[config.mk]
export PLATFORM = ihp-sg13g2
export DESIGN_NAME = pwm_capture
export DESIGN_NICKNAME = d
export VERILOG_FILES = /design/src/rtl/pwm_pkg.sv /design/src/rtl/pwm_period_counter.sv /design/src/rtl/pwm_capture.sv
export SDC_FILE = /design/constraint.sdc
export NUM_CORES = 1
export LEC_CHECK = 0
export ABC_AREA = 1
export BUFFER_PORTS_ARGS = -buffer_cell sg13g2_buf_4
export CORE_MARGIN = 22
export CORE_UTILIZATION = 53
export DETAILED_ROUTE_END_ITERATION = 12
export PLACE_DENSITY_LB_ADDON = 0.2
export SETUP_SLACK_MARGIN = 0.1
export SLEW_MARGIN = 20
export SYNTH_ARGS = -nofsm -noshare
export SYNTH_HDL_FRONTEND = slang
export SYNTH_HIERARCHICAL = 1
export SYNTH_SLANG_ARGS = --single-unit
export TNS_END_PERCENT = 30
[constraint.sdc]
create_clock -name CLK -period 1.9 [get_ports CLK]
set_input_delay 0.19 -clock CLK [delete_from_list [all_inputs] [get_ports CLK]]
set_output_delay 0.19 -clock CLK [all_outputs]
set_load 0.01 [all_outputs]
[src/rtl/pwm_pkg.sv]
// pwm_pkg
// Shared definitions for the PWM capture slice: the default counter width and
// the capture state machine encoding used by pwm_capture.
package pwm_pkg;

  // Default bit width of CYCLE, DUTY and PHASE
  localparam int PWM_WIDTH_DEFAULT = 13;

  // Capture FSM states
  //   IDLE : no valid period loaded, nothing measured
  //   ARM  : period just loaded, waiting for the counter to sit at t==0
  //   MEAS : measuring one period after another
  typedef enum logic [1:0] {
    IDLE = 2'd0,
    ARM  = 2'd1,
    MEAS = 2'd2
  } pwm_state_t;

endpackage

[src/rtl/pwm_period_counter.sv]
// pwm_period_counter
// Holds the PWM period and the free-running position counter t inside it.
//
// Ports
//   i_clk    : clock, rising edge
//   i_rst    : asynchronous active-high reset
//   i_set    : load i_cycle as the new period and restart t at 0
//   i_cycle  : period in clocks
//   o_period : currently loaded period
//   o_t      : position inside the period, 0 .. period-1
//   o_wrap   : high while t sits at period-1 (last clock of the period)
module pwm_period_counter #(
  parameter int WIDTH = 13
) (
  input  logic             i_clk,
  input  logic             i_rst,
  input  logic             i_set,
  input  logic [WIDTH-1:0] i_cycle,
  output logic [WIDTH-1:0] o_period,
  output logic [WIDTH-1:0] o_t,
  output logic             o_wrap
);

  logic [WIDTH-1:0] r_period;
  logic [WIDTH-1:0] r_t;
  logic             w_wrap;

  // A zero period never wraps, so t simply parks at 0 until a real period
  // is loaded.
  assign w_wrap = (r_period != '0) && (r_t == r_period - WIDTH'(1));

  always_ff @(posedge i_clk or posedge i_rst) begin
    if (i_rst) begin
      r_period <= '0;
      r_t      <= '0;
    end else if (i_set) begin
      r_period <= i_cycle;
      r_t      <= '0;
    end else if (r_period != '0) begin
      r_t <= w_wrap ? '0 : r_t + WIDTH'(1);
    end
  end

  assign o_period = r_period;
  assign o_t      = r_t;
  assign o_wrap   = w_wrap;

endmodule

[src/rtl/pwm_capture.sv]
// pwm_capture
// Measures high time (DUTY) and first rising-edge position (PHASE) of a PWM
// waveform over each period of a programmable length, publishing a result
// with a one-clock VALID strobe at the end of every measured period.
//
// Ports
//   CLK    : clock, rising edge
//   RST    : asynchronous active-high reset
//   SET    : load CYCLE as the new period and restart measurement
//   CYCLE  : period in clocks
//   PWM_IN : waveform under measurement, synchronous to CLK
//   DUTY   : measured high time of the last published period
//   PHASE  : measured rising-edge position of the last published period
//   VALID  : one-clock strobe marking a new DUTY/PHASE
//   ERR    : sticky flag, a second rising edge was seen within one period
//
// Build option
//   PWM_CAPTURE_PHASE_INV_EN : when defined, PHASE is reported as
//   (period - rise_t) mod period instead of rise_t.
module pwm_capture
  import pwm_pkg::*;
#(
  parameter int WIDTH = PWM_WIDTH_DEFAULT
) (
  input  logic             CLK,
  input  logic             RST,
  input  logic             SET,
  input  logic [WIDTH-1:0] CYCLE,
  input  logic             PWM_IN,
  output logic [WIDTH-1:0] DUTY,
  output logic [WIDTH-1:0] PHASE,
  output logic             VALID,
  output logic             ERR
);

  logic [WIDTH-1:0] w_period;
  logic [WIDTH-1:0] w_t;
  logic             w_wrap;

  pwm_state_t       r_state;
  pwm_state_t       w_state_next;

  logic             r_prev;
  logic             r_seen;
  logic             r_valid;
  logic             r_err;
  logic [WIDTH-1:0] r_high;
  logic [WIDTH-1:0] r_rise_t;
  logic [WIDTH-1:0] r_duty;
  logic [WIDTH-1:0] r_phase;

  logic             w_meas;
  logic             w_rise;
  logic             w_seen_next;
  logic [WIDTH-1:0] w_high_next;
  logic [WIDTH-1:0] w_rise_t_next;
  logic [WIDTH-1:0] w_phase_pub;

  pwm_period_counter #(
    .WIDTH (WIDTH)
  ) u_period_counter (
    .i_clk    (CLK),
    .i_rst    (RST),
    .i_set    (SET),
    .i_cycle  (CYCLE),
    .o_period (w_period),
    .o_t      (w_t),
    .o_wrap   (w_wrap)
  );

  // ARM only ever lasts the single t==0 clock after a SET; that sample
  // already belongs to the first measured period, so it is counted here.
  always_comb begin
    w_meas        = (r_state == MEAS) || ((r_state == ARM) && (w_t == '0));
    w_rise        = w_meas && !r_prev && PWM_IN;
    w_high_next   = r_high;
    if (PWM_IN && (r_high < w_period)) begin
      w_high_next = r_high + WIDTH'(1);
    end
    w_seen_next   = r_seen | w_rise;
    w_rise_t_next = (w_rise && !r_seen) ? w_t : r_rise_t;
  end

  // Value published as PHASE, including a rise on the final sample.
  always_comb begin
    w_phase_pub = '0;
`ifdef PWM_CAPTURE_PHASE_INV_EN
    if (w_seen_next && (w_rise_t_next != '0)) begin
      w_phase_pub = w_period - w_rise_t_next;
    end
`else
    if (w_seen_next) begin
      w_phase_pub = w_rise_t_next;
    end
`endif
  end

  always_ff @(posedge CLK or posedge RST) begin
    if (RST) begin
      r_state <= IDLE;
    end else begin
      r_state <= w_state_next;
    end
  end

  // SET overrides everything, including an abort of a running period.
  always_comb begin
    w_state_next = r_state;
    if (SET) begin
      w_state_next = (CYCLE >= WIDTH'(2)) ? ARM : IDLE;
    end else begin
      case (r_state)
        ARM:     if (w_t == '0) w_state_next = MEAS;
        MEAS:    w_state_next = MEAS;
        default: w_state_next = r_state;
      endcase
    end
  end

  // Measurement datapath. SET wins over a simultaneous period-end publish,
  // and the previous-sample register runs continuously so edges that
  // straddle a period wrap are still seen.
  always_ff @(posedge CLK or posedge RST) begin
    if (RST) begin
      r_prev   <= 1'b0;
      r_seen   <= 1'b0;
      r_valid  <= 1'b0;
      r_err    <= 1'b0;
      r_high   <= '0;
      r_rise_t <= '0;
      r_duty   <= '0;
      r_phase  <= '0;
    end else begin
      r_prev  <= PWM_IN;
      r_valid <= 1'b0;
      if (SET) begin
        r_seen   <= 1'b0;
        r_err    <= 1'b0;
        r_high   <= '0;
        r_rise_t <= '0;
      end else if (w_meas) begin
        if (w_rise && r_seen) begin
          r_err <= 1'b1;
        end
        if (w_wrap) begin
          r_duty   <= w_high_next;
          r_phase  <= w_phase_pub;
          r_valid  <= 1'b1;
          r_seen   <= 1'b0;
          r_high   <= '0;
          r_rise_t <= '0;
        end else begin
          r_seen   <= w_seen_next;
          r_high   <= w_high_next;
          r_rise_t <= w_rise_t_next;
        end
      end
    end
  end

  assign DUTY  = r_duty;
  assign PHASE = r_phase;
  assign VALID = r_valid;
  assign ERR   = r_err;

endmodule

[ihp-sg13g2_excerpts/config.mk]
# From ihp-sg13g2/config.mk (excerpt)
# The design's config.mk overrides what is set with ?=.
export DONT_USE_CELLS += \
sg13g2_lgcp_1 \
sg13g2_sighold \
sg13g2_slgcp_1 \
sg13g2_dfrbp_2
export IO_PLACER_V ?= Metal2
export IO_PLACER_H ?= Metal3
export MIN_ROUTING_LAYER    ?= Metal2
export MAX_ROUTING_LAYER    ?= Metal5
[ihp-sg13g2_excerpts/tech.lef]
# From ihp-sg13g2/lef/sg13g2_tech.lef (excerpt)
LAYER Metal2
  TYPE ROUTING ;
  DIRECTION VERTICAL ;
  PITCH 0.48 ;
  WIDTH 0.20 ;
END Metal2
LAYER Metal3
  TYPE ROUTING ;
  DIRECTION HORIZONTAL ;
  PITCH 0.42 ;
  WIDTH 0.20 ;
END Metal3
LAYER Metal4
  TYPE ROUTING ;
  DIRECTION VERTICAL ;
  PITCH 0.48 ;
  WIDTH 0.20 ;
END Metal4
LAYER Metal5
  TYPE ROUTING ;
  DIRECTION HORIZONTAL ;
  PITCH 0.42 ;
  WIDTH 0.20 ;
END Metal5
# From ihp-sg13g2/lef/sg13g2_stdcell.lef (excerpt)
SITE CoreSite
  CLASS CORE ;
  SIZE 0.48 BY 3.78 ;
END CoreSite
[ihp-sg13g2_excerpts/setRC.tcl]
# From ihp-sg13g2/setRC.tcl (excerpt)
# Resistance in kohm and capacitance in pF, per um of wire. Final timing uses extracted values instead.
set_layer_rc -layer Metal2 -resistance 2.53519E-03 -capacitance 1.69121E-04
set_layer_rc -layer Metal3 -resistance 1.54329E-03 -capacitance 1.82832E-04
set_layer_rc -layer Metal4 -resistance 6.31424E-04 -capacitance 1.66454E-04
set_layer_rc -layer Metal5 -resistance 6.84051E-04 -capacitance 8.57431E-05
set_wire_rc -signal -resistance 2.07259E-03 -capacitance 1.73072E-04
set_wire_rc -clock -resistance 2.48603E-03 -capacitance 1.44812E-04
[ihp-sg13g2_excerpts/cells.lib]
/* Parts of the Liberty data used for synthesis and timing (excerpt, values as in the source). It
   holds, for a selection of cell families, the type with the most instances after synthesis (run
   1). Some cells of the worst setup path after synthesis (run 1) are included. Some of that path's
   arcs have their delay table, with only the index points near the path's slews and loads. Of an
   arc's conditions, only those that set its delay on the path are kept. The other tables are
   samples, cut to their first index points. Everything else is left out. */
/* ihp-sg13g2/lib/sg13g2_stdcell_typ_1p20V_25C.lib */
library (sg13g2_stdcell_typ_1p20V_25C) {
  delay_model : table_lookup;
  capacitive_load_unit (1,pf);
  leakage_power_unit : "1pW";
  time_unit : "1ns";
  voltage_unit : "1V";
  nom_temperature : 25;
  nom_voltage : 1.2;
  operating_conditions (sg13g2_stdcell_typ_1p20V_25C) {
    process : 1;
    temperature : 25;
    voltage : 1.2;
  }
  lu_table_template (TIMING_DELAY_7x7ds1) {
    variable_1 : input_net_transition;
    variable_2 : total_output_net_capacitance;
  }
  power_lut_template (passive_POWER_7x1ds1) {
    variable_1 : input_transition_time;
  }
  cell (sg13g2_and2_2) {
    area : 10.8864;
    pin (X) {
      direction : "output";
      function : "(A*B)";
      timing () {
        related_pin : "A";
        timing_sense : positive_unate;
        timing_type : combinational;
        cell_rise (TIMING_DELAY_7x7ds1) {
          index_1 ("0.0186, 0.0966");
          index_2 ("0.001, 0.0468, 0.078");
          values ( \
            "0.0820807, 0.159907, 0.203916", \
            "0.118442, 0.19711, 0.241118" \
          );
        }
      }
    }
    pin (A) {
      direction : "input";
      capacitance : 0.00253864;
    }
    pin (B) {
      direction : "input";
      capacitance : 0.00255322;
    }
  }
  cell (sg13g2_buf_1) {
    area : 7.2576;
    pin (X) {
      direction : "output";
      function : "A";
      timing () {
        related_pin : "A";
        timing_sense : positive_unate;
        timing_type : combinational;
        cell_rise (TIMING_DELAY_7x7ds1) {
          index_1 ("0.0966, 0.174");
          index_2 ("0.0234, 0.039");
          values ( \
            "0.149228, 0.192875", \
            "0.170779, 0.214343" \
          );
        }
      }
    }
    pin (A) {
      direction : "input";
      capacitance : 0.00226339;
    }
  }
  cell (sg13g2_dfrbpq_1) {
    area : 48.9888;
    cell_leakage_power : 510.516;
    pin (Q) {
      direction : "output";
      function : "IQ";
      timing () {
        related_pin : "CLK";
        timing_sense : non_unate;
        timing_type : rising_edge;
        cell_fall (TIMING_DELAY_7x7ds1) {
          index_1 ("0.0186, 0.0966");
          index_2 ("0.0234, 0.039");
          values ( \
            "0.209118, 0.243731", \
            "0.246853, 0.281603" \
          );
        }
      }
    }
    pin (CLK) {
      direction : "input";
      capacitance : 0.00276968;
      internal_power () {
        rise_power (passive_POWER_7x1ds1) {
          index_1 ("0.0186, 0.0966");
          values ( \
            "0.0110468, 0.0106605" \
          );
        }
      }
    }
    pin (D) {
      direction : "input";
      capacitance : 0.00141962;
    }
    pin (RESET_B) {
      direction : "input";
      capacitance : 0.00508666;
    }
    ff (IQ,IQN) {
      clear : "RESET_B'";
      clocked_on : "CLK";
      next_state : "D";
    }
  }
  cell (sg13g2_inv_1) {
    area : 5.4432;
    cell_leakage_power : 63.0032;
    pin (Y) {
      direction : "output";
      function : "!(A)";
    }
    pin (A) {
      direction : "input";
      capacitance : 0.00286745;
    }
  }
  cell (sg13g2_nand2_1) {
    area : 7.2576;
    cell_leakage_power : 81.2456;
    pin (Y) {
      direction : "output";
      function : "!(A*B)";
    }
    pin (A) {
      direction : "input";
      capacitance : 0.00288593;
    }
    pin (B) {
      direction : "input";
      capacitance : 0.00297812;
    }
  }
  cell (sg13g2_nand3b_1) {
    area : 12.7008;
    pin (Y) {
      direction : "output";
      function : "!(!A_N*B*C)";
      timing () {
        related_pin : "C";
        timing_sense : negative_unate;
        timing_type : combinational;
        cell_fall (TIMING_DELAY_7x7ds1) {
          index_1 ("0.0186, 0.0966, 0.174");
          index_2 ("0.001, 0.0234");
          values ( \
            "0.0602347, 0.196311", \
            "0.0852217, 0.226951", \
            "0.10193, 0.253028" \
          );
        }
      }
    }
    pin (A_N) {
      direction : "input";
      capacitance : 0.00222256;
    }
    pin (B) {
      direction : "input";
      capacitance : 0.00297309;
    }
    pin (C) {
      direction : "input";
      capacitance : 0.00298984;
    }
  }
  cell (sg13g2_nor2_1) {
    area : 7.2576;
    cell_leakage_power : 82.9235;
    pin (Y) {
      direction : "output";
      function : "!(A+B)";
      timing () {
        related_pin : "A";
        timing_sense : negative_unate;
        timing_type : combinational;
        cell_rise (TIMING_DELAY_7x7ds1) {
          index_1 ("0.0186, 0.0966, 0.174");
          index_2 ("0.001, 0.0234");
          values ( \
            "0.0419479, 0.172917", \
            "0.0656106, 0.20404", \
            "0.078468, 0.231196" \
          );
        }
      }
    }
    pin (A) {
      direction : "input";
      capacitance : 0.00304068;
    }
    pin (B) {
      direction : "input";
      capacitance : 0.00291906;
    }
  }
  cell (sg13g2_o21ai_1) {
    area : 9.072;
    cell_leakage_power : 126.64;
    pin (Y) {
      direction : "output";
      function : "!((A1+A2)*B1)";
      timing () {
        related_pin : "B1";
        timing_sense : negative_unate;
        timing_type : combinational;
        when : "(!A1 * A2)";
        cell_rise (TIMING_DELAY_7x7ds1) {
          index_1 ("0.0186, 0.0966, 0.174");
          index_2 ("0.001, 0.0234");
          values ( \
            "0.0262113, 0.103863", \
            "0.049992, 0.147256", \
            "0.0625123, 0.18345" \
          );
        }
      }
    }
    pin (A1) {
      direction : "input";
      capacitance : 0.00337155;
    }
    pin (A2) {
      direction : "input";
      capacitance : 0.0033406;
    }
    pin (B1) {
      direction : "input";
      capacitance : 0.00320963;
    }
  }
}
=== The excerpt's cells in the synthesized netlist (run 1) ===
{| class="wikitable"
|+ Instances and area
! library cell !! count !! area (um^2)
|-
| nand2_1 || 127 || 921.7
|-
| dfrbpq_1 || 84 || 4115.1
|-
| inv_1 || 82 || 446.3
|-
| o21ai_1 || 63 || 571.5
|-
| nor2_1 || 40 || 290.3
|-
| buf_1 || 14 || 101.6
|-
| nand3b_1 || 3 || 38.1
|-
| and2_2 || 1 || 10.9
|-
| types not in the excerpt (22) || 154 || 1685.2
|-
| all cells || 568 || 8180.8
|}

=== Slew, load and delay along the worst setup path after synthesis (run 1) ===
No wires, ideal clock.

* Kind: register to register
* Launch clock arrival: 0.0000 ns

{| class="wikitable"
|+ Arc by arc
! library cell !! timing arc !! edge in and out !! input transition (ns) !! load capacitance (pF) !! cell delay (ns) !! arrival at the output (ns)
|-
| dfrbpq_1 || CLK -> Q || rise -> fall || 0.0000 || 0.0250 || 0.2038 || 0.2038
|-
| nor2_2 || A -> Y || fall -> rise || 0.0836 || 0.0139 || 0.1007 || 0.3045
|-
| nand4_1 || A -> Y || rise -> fall || 0.0791 || 0.0111 || 0.1607 || 0.4652
|-
| nor3_2 || C -> Y || fall -> rise || 0.1612 || 0.0088 || 0.1198 || 0.5850
|-
| nand3_1 || A -> Y || rise -> fall || 0.1107 || 0.0166 || 0.1774 || 0.7624
|-
| nor2_2 || B -> Y || fall -> rise || 0.1654 || 0.0057 || 0.0814 || 0.8438
|-
| nand2_2 || A -> Y || rise -> fall || 0.0665 || 0.0112 || 0.0658 || 0.9096
|-
| nand2_2 || A -> Y || fall -> rise || 0.0531 || 0.0055 || 0.0361 || 0.9457
|-
| and2_2 || A -> X || rise -> rise || 0.0306 || 0.0109 || 0.1044 || 1.0501
|-
| xnor2_1 || B -> Y || rise -> rise || 0.0411 || 0.0029 || 0.0832 || 1.1333
|-
| nand2_1 || A -> Y || rise -> fall || 0.0589 || 0.0031 || 0.0515 || 1.1848
|-
| nor2_1 || A -> Y || fall -> rise || 0.0377 || 0.0061 || 0.0780 || 1.2628
|-
| nand3b_1 || C -> Y || rise -> fall || 0.0777 || 0.0143 || 0.1627 || 1.4255
|-
| nor2_1 || A -> Y || fall -> rise || 0.1609 || 0.0116 || 0.1473 || 1.5728
|-
| buf_1 || A -> X || rise -> rise || 0.1247 || 0.0310 || 0.1782 || 1.7510
|-
| nand2_1 || B -> Y || rise -> fall || 0.1346 || 0.0031 || 0.0775 || 1.8284
|-
| o21ai_1 || B1 -> Y || fall -> rise || 0.0462 || 0.0014 || 0.0362 || 1.8646
|}

* Arrival time: 1.8646 ns
* Required time: 1.7699 ns
* Setup slack: -0.0947 ns

==> out/metrics.cfg, run 1 <==
[run_status]
status = finished with violations
failed_checks = max-fanout violations, negative setup slack

[hold_path]
hold_path_class = input port to register

[placed_design]
gp_congestion = 0.526
dp_hpwl_um = 12100
io_buffers = 44
place_inst = 662

[final_layout]
fillCellCount = 719
layout-drive-gt1-share_pct = 24.5
syn_to_final_growth_pct = 24.2
nets = 707
diodes = 0
utilization_pct = 67.9
instances_no_fill = 703
register_area_mm2 = 0.00412
multi_input_area_mm2 = 0.00357

[job]
cap_violations = 0

[sta]
slew_headroom_pct = 90.4
holdWs_ns = 0.0170
setup_viol = 24
final.setup.worst_slack_ns = -0.0609
skew_ns = 0.00511
tightestPinTransition_ns = 0.241
slew_violations = 0
finalCritPeriodShare_pct = 103
hold_violations = 0
rsz0062_at_grt = true
drv_fanout = 1
period_needed_ns = 1.96
max_freq_mhz = 510

[clock_tree]
cts-buffers-inserted = 17
cts_sinks = 84
path_clk_slew_ns = 0.03
clkLatencyLatePin_ns = 0.34
cts_tree = done
cts_max_path_buffers = 2
cts-htree-levels = 4
cts_root_buffer = buf_4

[synthesis]
syn_area_mm2 = 0.00818
avgSynthCellArea_um2 = 14.4
synthCells = 568
ys_ff_latch = 84
ys_warn_count = 4
yosys.cell_types.count = 30
seq_area_frac_synth_pct = 50.3
synth_nets = 585

[floorplan]
fp.dieH_um = 168
initial_core_util_pct = 54.6
die_area_mm2 = 0.0283
ios = 45
rows = 32
nWellTaps = 0
die_w_um = 168
core_area_mm2 = 0.0150

[route]
wl_per_cell_um = 22.3
dr_total_vias = 4054
postRouteAntennaNets = 0
firstDrtPassIters = 5
drt_iter0_markers = 222
drt-total-wl_um = 15700
vias_per_cell = 5.77
drcViolationCount = 0

[global_routing]
antenna_found_initial = 0
grt_max_degree = 17
grt_pass1_wl_um = 25500
grt_pass1_vias = 4204
grt.total_usage_pct = 7.79
grt_overflow = 0

[worst_setup_path]
path_class = register to register
end_kind = register
cp_max_fo = 7
cp.arrival_ns = 2.18
required_ns = 2.12
cp-start-kind = register

[power_and_ir_drop]
p_leak_nw = 372
p_per_area_mw_per_mm2 = 385
irDropWorstVdd_mv = 8.42

## cells in the final DEF, fill, tap and decap left out, drive strengths merged
cell type    instances
nand3b               3
nor3                 9
nand3               20
a21o                 1
inv                101
a22oi                9
nor2                57
buf                137
and2                 3
nand2              145
a21oi               25
dlygate4sd3          3
nor2b                1
xnor2               19
dfrbpq              84
mux2                 1
nand4               13
nand2b               4
o21ai               63
xor2                 1
nor4                 4
## cells by family after synthesis
group | Yosys count | synth area share (%)
buf+inv | 106 | 8.03
simple gates | 259 | 26.8
mux | 1 | 0.222
compound gates | 98 | 11.1
xor+xnor | 20 | 3.55
flops | 84 | 50.3
## metal layers
metal | global-route usage [%] | vias to the layer above | wire length [um]
Metal1 | - | 2132 | -
Metal2 | 18.8 | 1823 | 8010
Metal3 | 13.0 | 99 | 7270
Metal4 | 0 | 0 | 407
Metal5 | 0 | - | 0
## power breakdown
group,internal [mW],switching [mW]
registers,2.41,0.0278
logic,0.131,0.192
clock network,0.672,0.484
## synth_stat cells (all sizes together)
| cell | count | area, um^2 |
|---|---|---|
| a21o | 1 | 12.7 |
| a21oi | 25 | 227 |
| a22oi | 9 | 97.6 |
| and2 | 3 | 29.0 |
| buf | 17 | 149 |
| dfrbpq | 84 | 4120 |
| inv | 89 | 508 |
| mux2 | 1 | 18.1 |
| nand2 | 145 | 1120 |
| nand2b | 4 | 41.7 |
| nand3 | 20 | 181 |
| nand3b | 3 | 38.1 |
| nand4 | 13 | 142 |
| nor2 | 57 | 475 |
| nor2b | 1 | 12.7 |
| nor3 | 9 | 111 |
| nor4 | 4 | 43.5 |
| o21ai | 63 | 572 |
| xnor2 | 19 | 276 |
| xor2 | 1 | 14.5 |
## metrics by stage
| stage | cell area (um^2) | worst slack [ns] | TNS [ns] | power (mW) |
|---|---|---|---|---|
| floorplan | 8280 | -0.0122 | -0.0640 | 2.64 |
| global placement | 9340 | 0.00107 | 0 | 2.74 |
| detailed placement | 9340 | -0.114 | -2.26 | 2.75 |
| CTS | 10000 | -0.0555 | -1.07 | 3.91 |
| global route | 10200 | -0.234 | -7.70 | 4.05 |
| finish | 10200 | -0.0609 | -1.02 | 3.91 |
## repair_timing
item	in CTS	in global routing
hold endpoints to repair	1	2
setup buffers	4	2
resized for setup	26	21
pin swaps	14	14
hold buffers	1	2
cloned	0	0
setup endpoints to repair	52	62
## layout make-up
cell class	count	share of cell area, %
Clock buffer	20	4.07
Clock inverter	12	0.643
Inverter	89	5.05
Multi-Input combinational cell	378	35.1
Sequential cell	84	40.5
Timing Repair Buffer	120	14.6
## flip-flops by register name (all words and copies together) (netlist names)
signal / count
u_period_counter/o_t: 13
r_seen: 1
DUTY: 13
r_rise_t: 13
PHASE: 13
r_state: 2
r_high: 13
r_prev: 1
VALID: 1
u_period_counter/o_period: 13
ERR: 1
## worst paths after layout
| path | to | start | slack, ns | cells past startpoint |
|---|---|---|---|---|
| max in group asynchronous | u_period_counter/o_period[2] | RST | 1.18 | 4 |
| worst max register to register | PHASE[2] | u_period_counter/o_period[0] | -0.06 | 20 |
| worst min register to register | DUTY[12] | DUTY[12] | 0.29 | 2 |
| min in group asynchronous | DUTY[1] | RST | 0.18 | 2 |
| worst max-delay path | PHASE[2] | u_period_counter/o_period[0] | -0.06 | 20 |
| worst min-delay path | u_period_counter/o_period[3] | CYCLE[3] | 0.02 | 3 |
## worst max-delay path, stage by stage (launching register included)
cell and delay, ns:
dfrbpq_2 0.19, nor2_2 0.08, nand3_1 0.13, buf_1 0.11, buf_2 0.08, nand3_1 0.04, nand2_1 0.08, nor2_2 0.06
nand2_1 0.05, nor2_1 0.06, nand2_1 0.07, nor2_2 0.06, and2_1 0.09, nand4_1 0.11, nor2_2 0.10, nand3b_1 0.14
buf_1 0.11, inv_2 0.04, buf_4 0.11, buf_2 0.09, o21ai_1 0.06
No activity file was read; power rests on OpenSTA's default activity.
==> inputs of run 2 (changes only) <==
Settings changed: CORE_ASPECT_RATIO set to 0.9, CORE_UTILIZATION 53 to 42.
==> out/metrics.cfg, run 2 (synthesis gave the netlist of run 1 again) <==
[job]
cap_violations = 0  ; unchanged

[sta]
tightestPinTransition_ns = 0.254  ; +0.0131 ns
final.setup.worst_slack_ns = -0.119  ; -0.0576 ns
drv_fanout = 1  ; unchanged
slew_violations = 0  ; unchanged
finalCritPeriodShare_pct = 106  ; +3.0 points
timing.setup.tns_ns = -2.48  ; -1.46 ns
skew_ns = 0.00873  ; +0.00362 ns
hold_violations = 0  ; unchanged
max_freq_mhz = 495  ; -2.9%
slew_headroom_pct = 89.9  ; -0.52 points
period_needed_ns = 2.02  ; +0.0576 ns
rsz0062_at_grt = true
setup_viol = 29  ; +21%

[global_routing]
grt_pass1_wl_um = 25700  ; +0.82%
grt_max_degree = 17  ; unchanged
antenna_found_initial = 0  ; unchanged
grt_pass1_vias = 4166  ; -0.90%
grt_overflow = 0  ; unchanged
grt.total_usage_pct = 6.57  ; -1.2 points

[worst_setup_path]
cp.arrival_ns = 2.19  ; about the same
reg2reg_to = DUTY[3]
path_class = register to register
cp-start-kind = register
cp_top_family = simple AND/OR/NAND/NOR gates
path_buf_inv = 6  ; unchanged
end_kind = register
rr_worst_depth = 17  ; -15%
cp_max_fo = 8  ; +1
path_cells = nor2_2, nand4_1, nor3_2, buf_2, nand4_1, buf_2, nand2_2, xnor2_1, nand4_1, nor2_2, nand3b_1, buf_2, inv_4, buf_16, buf_16, nor2_2, a21oi_1
reg2reg_slack_ns = -0.12  ; -0.06 ns
crit_path_top_delay_cell = dfrbpq_2
reg2reg_from = u_period_counter/o_period[1]
slowest_delay_ns = 0.19  ; about the same
required_ns = 2.07  ; -0.05 ns

[final_layout]
instances_no_fill = 720  ; +2.4%
fillCellCount = 1013  ; +41%
layout-drive-gt1-share_pct = 29.2  ; +4.7 points
utilization_pct = 57.4  ; -10 points
mostFrequentLayoutCell = inv_1
layout_common_cells = inv_1 (91), nand2_1 (89), dfrbpq_1 (82)
diodes = 0  ; unchanged
nets = 724  ; +2.4%
syn_to_final_growth_pct = 32.5

[floorplan]
die_w_um = 191  ; +14%
nWellTaps = 0  ; unchanged
rows = 34  ; +6.3%
die_area_mm2 = 0.0337  ; +19%
ios = 45  ; unchanged
fp.dieH_um = 176  ; +4.9%
core_area_mm2 = 0.0189  ; +26%
initial_core_util_pct = 43.3  ; -11 points

[placed_design]
dp_hpwl_um = 12200  ; +0.82%
dpl_worst_slack_ns = -0.104  ; +0.00974 ns
place_inst = 666  ; +0.60%
io_buffers = 44  ; unchanged
gp_congestion = 0.510  ; -2.9%

[hold_path]
hold_path_class = input port to register
hold_end = ERR
worstHoldPathCells = 2  ; -1
hold_path_startpoint = SET

[power_and_ir_drop]
p_leak_nw = 584  ; +57%
irDropWorstVdd_mv = 3.10  ; -63%
p_per_area_mw_per_mm2 = 432  ; +12%

[clock_tree]
cts_sinks = 84  ; unchanged
cts-buffers-inserted = 17  ; unchanged
cts_max_path_buffers = 2  ; unchanged
clkLatencyLatePin_ns = 0.30  ; -0.04 ns
cts-htree-levels = 4  ; unchanged
cts_tree = done
cts_root_buffer = buf_8
path_clk_slew_ns = 0.03  ; about the same

[run_status]
failed_checks = max-fanout violations, negative setup slack
status = finished with violations

[route]
vias_per_cell = 5.56  ; -3.5%
firstDrtPassIters = 4  ; -1
postRouteAntennaNets = 0  ; unchanged
drcViolationCount = 0  ; unchanged
drt_iter0_markers = 146  ; -34%
wl_per_cell_um = 22.5  ; +0.91%
drt-total-wl_um = 16200  ; +3.3%
dr_total_vias = 4006  ; -1.2%

-- run 2: cell types whose count changed in the layout (fill, tap and decap cells not counted), moves of 2 or more --
| cell | change |
|---|---|
| nand2_1 | -19 |
| nand2_2 | +19 |
| buf_16 | +17 |
| buf_2 | +11 |
| buf_8 | -11 |
| buf_1 | +2 |
| dlygate4sd3_1 | -2 |
| inv_1 | -2 |
-- run 2: worst max-delay path by stage --
stage | start | to | cells past startpoint
after CTS | u_period_counter/o_period[1] | PHASE[1] | 18
after floorplan | u_period_counter/o_period[1] | DUTY[0] | 16
after global routing | u_period_counter/o_period[1] | PHASE[8] | 15
after detailed placement | u_period_counter/o_period[0] | PHASE[6] | 16
after global placement | u_period_counter/o_period[0] | PHASE[6] | 15
final | u_period_counter/o_period[1] | DUTY[3] | 17
-- run 2: routing by layer --
layer	routed length [um]	global-route usage (%)
Metal2	8250	15.0
Metal3	7780	11.7
Metal4	170	0
Metal5	13	0
-- run 2: through the flow --
step | cell area, um^2 | total power [mW] | hold slack (ns)
after CTS | 10500 | 4.69 | 0.0351
after global placement | 9330 | 2.75 | 0.283
after floorplan | 8280 | 2.64 | 0.222
final | 10800 | 4.68 | 0.0575
after detailed placement | 9330 | 2.75 | 0.289
after global routing | 10800 | 4.83 | 0.0413
-- run 2: what timing repair did --
item                                    in CTS  in global routing
hold buffers                                 1                  0
endpoints found under the hold margin        1                  0
setup buffers                                8                 13
resized for setup                           45                 45
pin swaps                                   19                 31
endpoints found under the setup margin      52                 62
-- run 2: cell type report --
cell class,count,area (um^2),share of cell area [%]
Clock inverter,12,65.3,0.603
Timing Repair Buffer,137,1720,15.9
Clock buffer,20,771,7.12
Multi-Input combinational cell,378,3640,33.6
Inverter,89,521,4.80
Sequential cell,84,4120,38.0
-- run 2: power breakdown --
| part | switching (mW) | internal, mW |
|---|---|---|
| Clock | 0.606 | 1.30 |
| Combinational | 0.198 | 0.141 |
| Sequential | 0.0290 | 2.41 |
| Total | 0.833 | 3.85 |
==> inputs of run 3 (changes only) <==
Settings changed: CORE_MARGIN 22 to unset.
==> out/metrics.cfg, run 3 (synthesis gave the netlist of run 1 again) <==
[floorplan]
ios = 45  ; unchanged
nWellTaps = 0  ; unchanged
die_w_um = 182  ; -4.7%
die_area_mm2 = 0.0305  ; -9.6%
fp.dieH_um = 167  ; -5.1%
initial_core_util_pct = 43.5  ; +0.14 points
rows = 34  ; unchanged
core_area_mm2 = 0.0188  ; -0.33%

[power_and_ir_drop]
p_leak_nw = 582  ; -0.36%
clkPwrFrac_pct = 40.4  ; -0.2 points
internal_power_mw = 3.82  ; -0.65%
irDropWorstVdd_mv = 27.9  ; +800%
pwr-share-seq_pct = 52.7  ; +0.6 points
switching_power_mw = 0.809  ; -2.8%
p_per_area_mw_per_mm2 = 439  ; +1.7%
swShare_pct = 17.5  ; -0.32 points
comb_power_share_pct = 6.9  ; -0.3 points

[global_routing]
grt_max_degree = 17  ; unchanged
antenna_found_initial = 0  ; unchanged
grt_pass1_vias = 4170  ; +0.096%
grt.total_usage_pct = 7.40  ; +0.83 points
grt_overflow = 0  ; unchanged
grt_pass1_wl_um = 26100  ; +1.3%

[final_layout]
multi_input_area_mm2 = 0.00348  ; -4.4%
fillCellCount = 1072  ; +5.8%
syn_to_final_growth_pct = 28.9
register_area_mm2 = 0.00412  ; about the same
layout_common_cells = nand2_1 (114), inv_1 (93), dfrbpq_1 (81)
nets = 722  ; -0.28%
instances_no_fill = 715  ; -0.69%
diodes = 0  ; unchanged
layout-drive-gt1-share_pct = 22.7  ; -6.5 points
mostFrequentLayoutCell = nand2_1
utilization_pct = 56.1  ; -1.4 points

[placed_design]
gp_congestion = 0.513  ; +0.51%
io_buffers = 44  ; unchanged
dp_hpwl_um = 12100  ; -1.2%
place_inst = 669  ; +0.45%

[run_status]
failed_checks = max-fanout violations, negative setup slack
status = finished with violations

[clock_tree]
cts-buffers-inserted = 17  ; unchanged
cts_max_path_buffers = 2  ; unchanged
cts-htree-levels = 4  ; unchanged
path_clk_slew_ns = 0.03  ; about the same
cts_sinks = 84  ; unchanged
clkLatencyLatePin_ns = 0.30  ; about the same
cts_tree = done
cts_root_buffer = buf_8

[sta]
setup_viol = 20  ; -31%
tightestPinTransition_ns = 0.256  ; +0.00234 ns
holdWs_ns = 0.0513  ; -0.00615 ns
max_freq_mhz = 518  ; +4.6%
period_needed_ns = 1.93  ; -0.0895 ns
slew_headroom_pct = 89.8  ; -0.093 points
slew_violations = 0  ; unchanged
hold_violations = 0  ; unchanged
rsz0062_at_grt = true
finalCritPeriodShare_pct = 102  ; -4.7 points
drv_fanout = 1  ; unchanged
skew_ns = 0.00811  ; -0.000617 ns
final.setup.worst_slack_ns = -0.0290  ; +0.0895 ns

[worst_setup_path]
cp-start-kind = register
cp_max_fo = 8  ; unchanged
end_kind = register
path_class = register to register
required_ns = 2.06  ; about the same
cp.arrival_ns = 2.09  ; -0.10 ns

[route]
wl_per_cell_um = 22.5  ; about the same
routed.top_layer = Metal4
drcViolationCount = 0  ; unchanged
vias_per_cell = 5.65  ; +1.5%
postRouteAntennaNets = 0  ; unchanged
firstDrtPassIters = 4  ; unchanged
drt-total-wl_um = 16100  ; -0.68%
wl_metal2_um = 8350  ; +1.2%
wl_metal3_um = 7590  ; -2.5%
dr_total_vias = 4038  ; +0.80%
drt_iter0_markers = 237  ; +62%
wl_metal4_um = 166  ; -2.4%

[hold_path]
hold_path_class = input port to register

[job]
cap_violations = 0  ; unchanged

run 3: cell types whose count changed in the layout (fill, tap and decap cells not counted), moves of 2 or more:
cell	previous run	this run
nand2_1	89	114
nand2_2	56	31
nor2_1	26	36
inv_1	91	93
buf_8	13	10
a21oi_1	19	25
inv_4	5	3
nor2_2	31	21
a21oi_2	6	0
run 3: path summary, 6_finish.rpt:
path	start	end	slack, ns	cells after the start
max in group asynchronous	RST	PHASE[11]	1.15	4
worst max-delay path	u_period_counter/o_period[1]	r_rise_t[8]	-0.03	21
worst min register to register	DUTY[12]	DUTY[12]	0.29	2
worst min-delay path	SET	r_state[1]	0.05	2
min in group asynchronous	RST	u_period_counter/o_t[2]	0.26	2
worst max register to register	u_period_counter/o_period[1]	r_rise_t[8]	-0.03	21
run 3: what timing repair did:
action,4_1_cts,5_1_grt
resized for setup,20,11
pin swaps,7,4
hold buffers,1,0
setup buffers,11,5
setup endpoints to repair,51,67
hold endpoints to repair,1,0
run 3: per-layer routing:
layer,vias to the layer above,track usage (%)
Metal3,46,12.5
Metal4,0,0.0295
Metal5,-,0
Metal2,1830,17.7
Metal1,2162,-
run 3: power by group through the flow:
stage	Clock, mW	Combinational [mW]	Sequential, mW
after floorplan	0	0.177	2.46
after global placement	0	0.300	2.46
after detailed placement	0	0.304	2.46
after CTS	1.90	0.318	2.44
after global routing	1.97	0.357	2.44
final	1.87	0.320	2.44
run 3: cell type report:
type / instances / share of cell area [%]
timing repair buffer: 135 / 15.3
multi-input combinational: 378 / 33.0
sequential: 84 / 39.1
clock buffer: 17 / 7.10
inverter: 89 / 4.94
clock inverter: 12 / 0.619
run 3: worst max-delay path, stage by stage (launching register included):
cell and delay [ns]:
dfrbpq_2 0.19, nor2_2 0.08, nand4_1 0.15, nor3_2 0.11, nand3_1 0.10, buf_4 0.10, nor2_2 0.05, nand2_2 0.08
buf_1 0.08, buf_1 0.07, buf_1 0.06, nand3_1 0.05, nand2_2 0.05, nand4_1 0.06, nor2_2 0.05, buf_1 0.07
nor2_1 0.05, nand2_1 0.08, inv_2 0.09, buf_8 0.10, nand2_1 0.07, o21ai_1 0.06
run 3: through the flow:
stage                     power, mW  setup WS (ns)  instance area, um^2  TNS (ns)
after floorplan                2.64        -0.0122                 8280   -0.0640
after global placement         2.76        -0.0138                 9420   -0.0145
after detailed placement       2.76        -0.0730                 9420     -1.11
after CTS                      4.66        0.00517                10500         0
after global routing           4.77         -0.185                10500     -8.74
final                          4.63        -0.0290                10500    -0.229
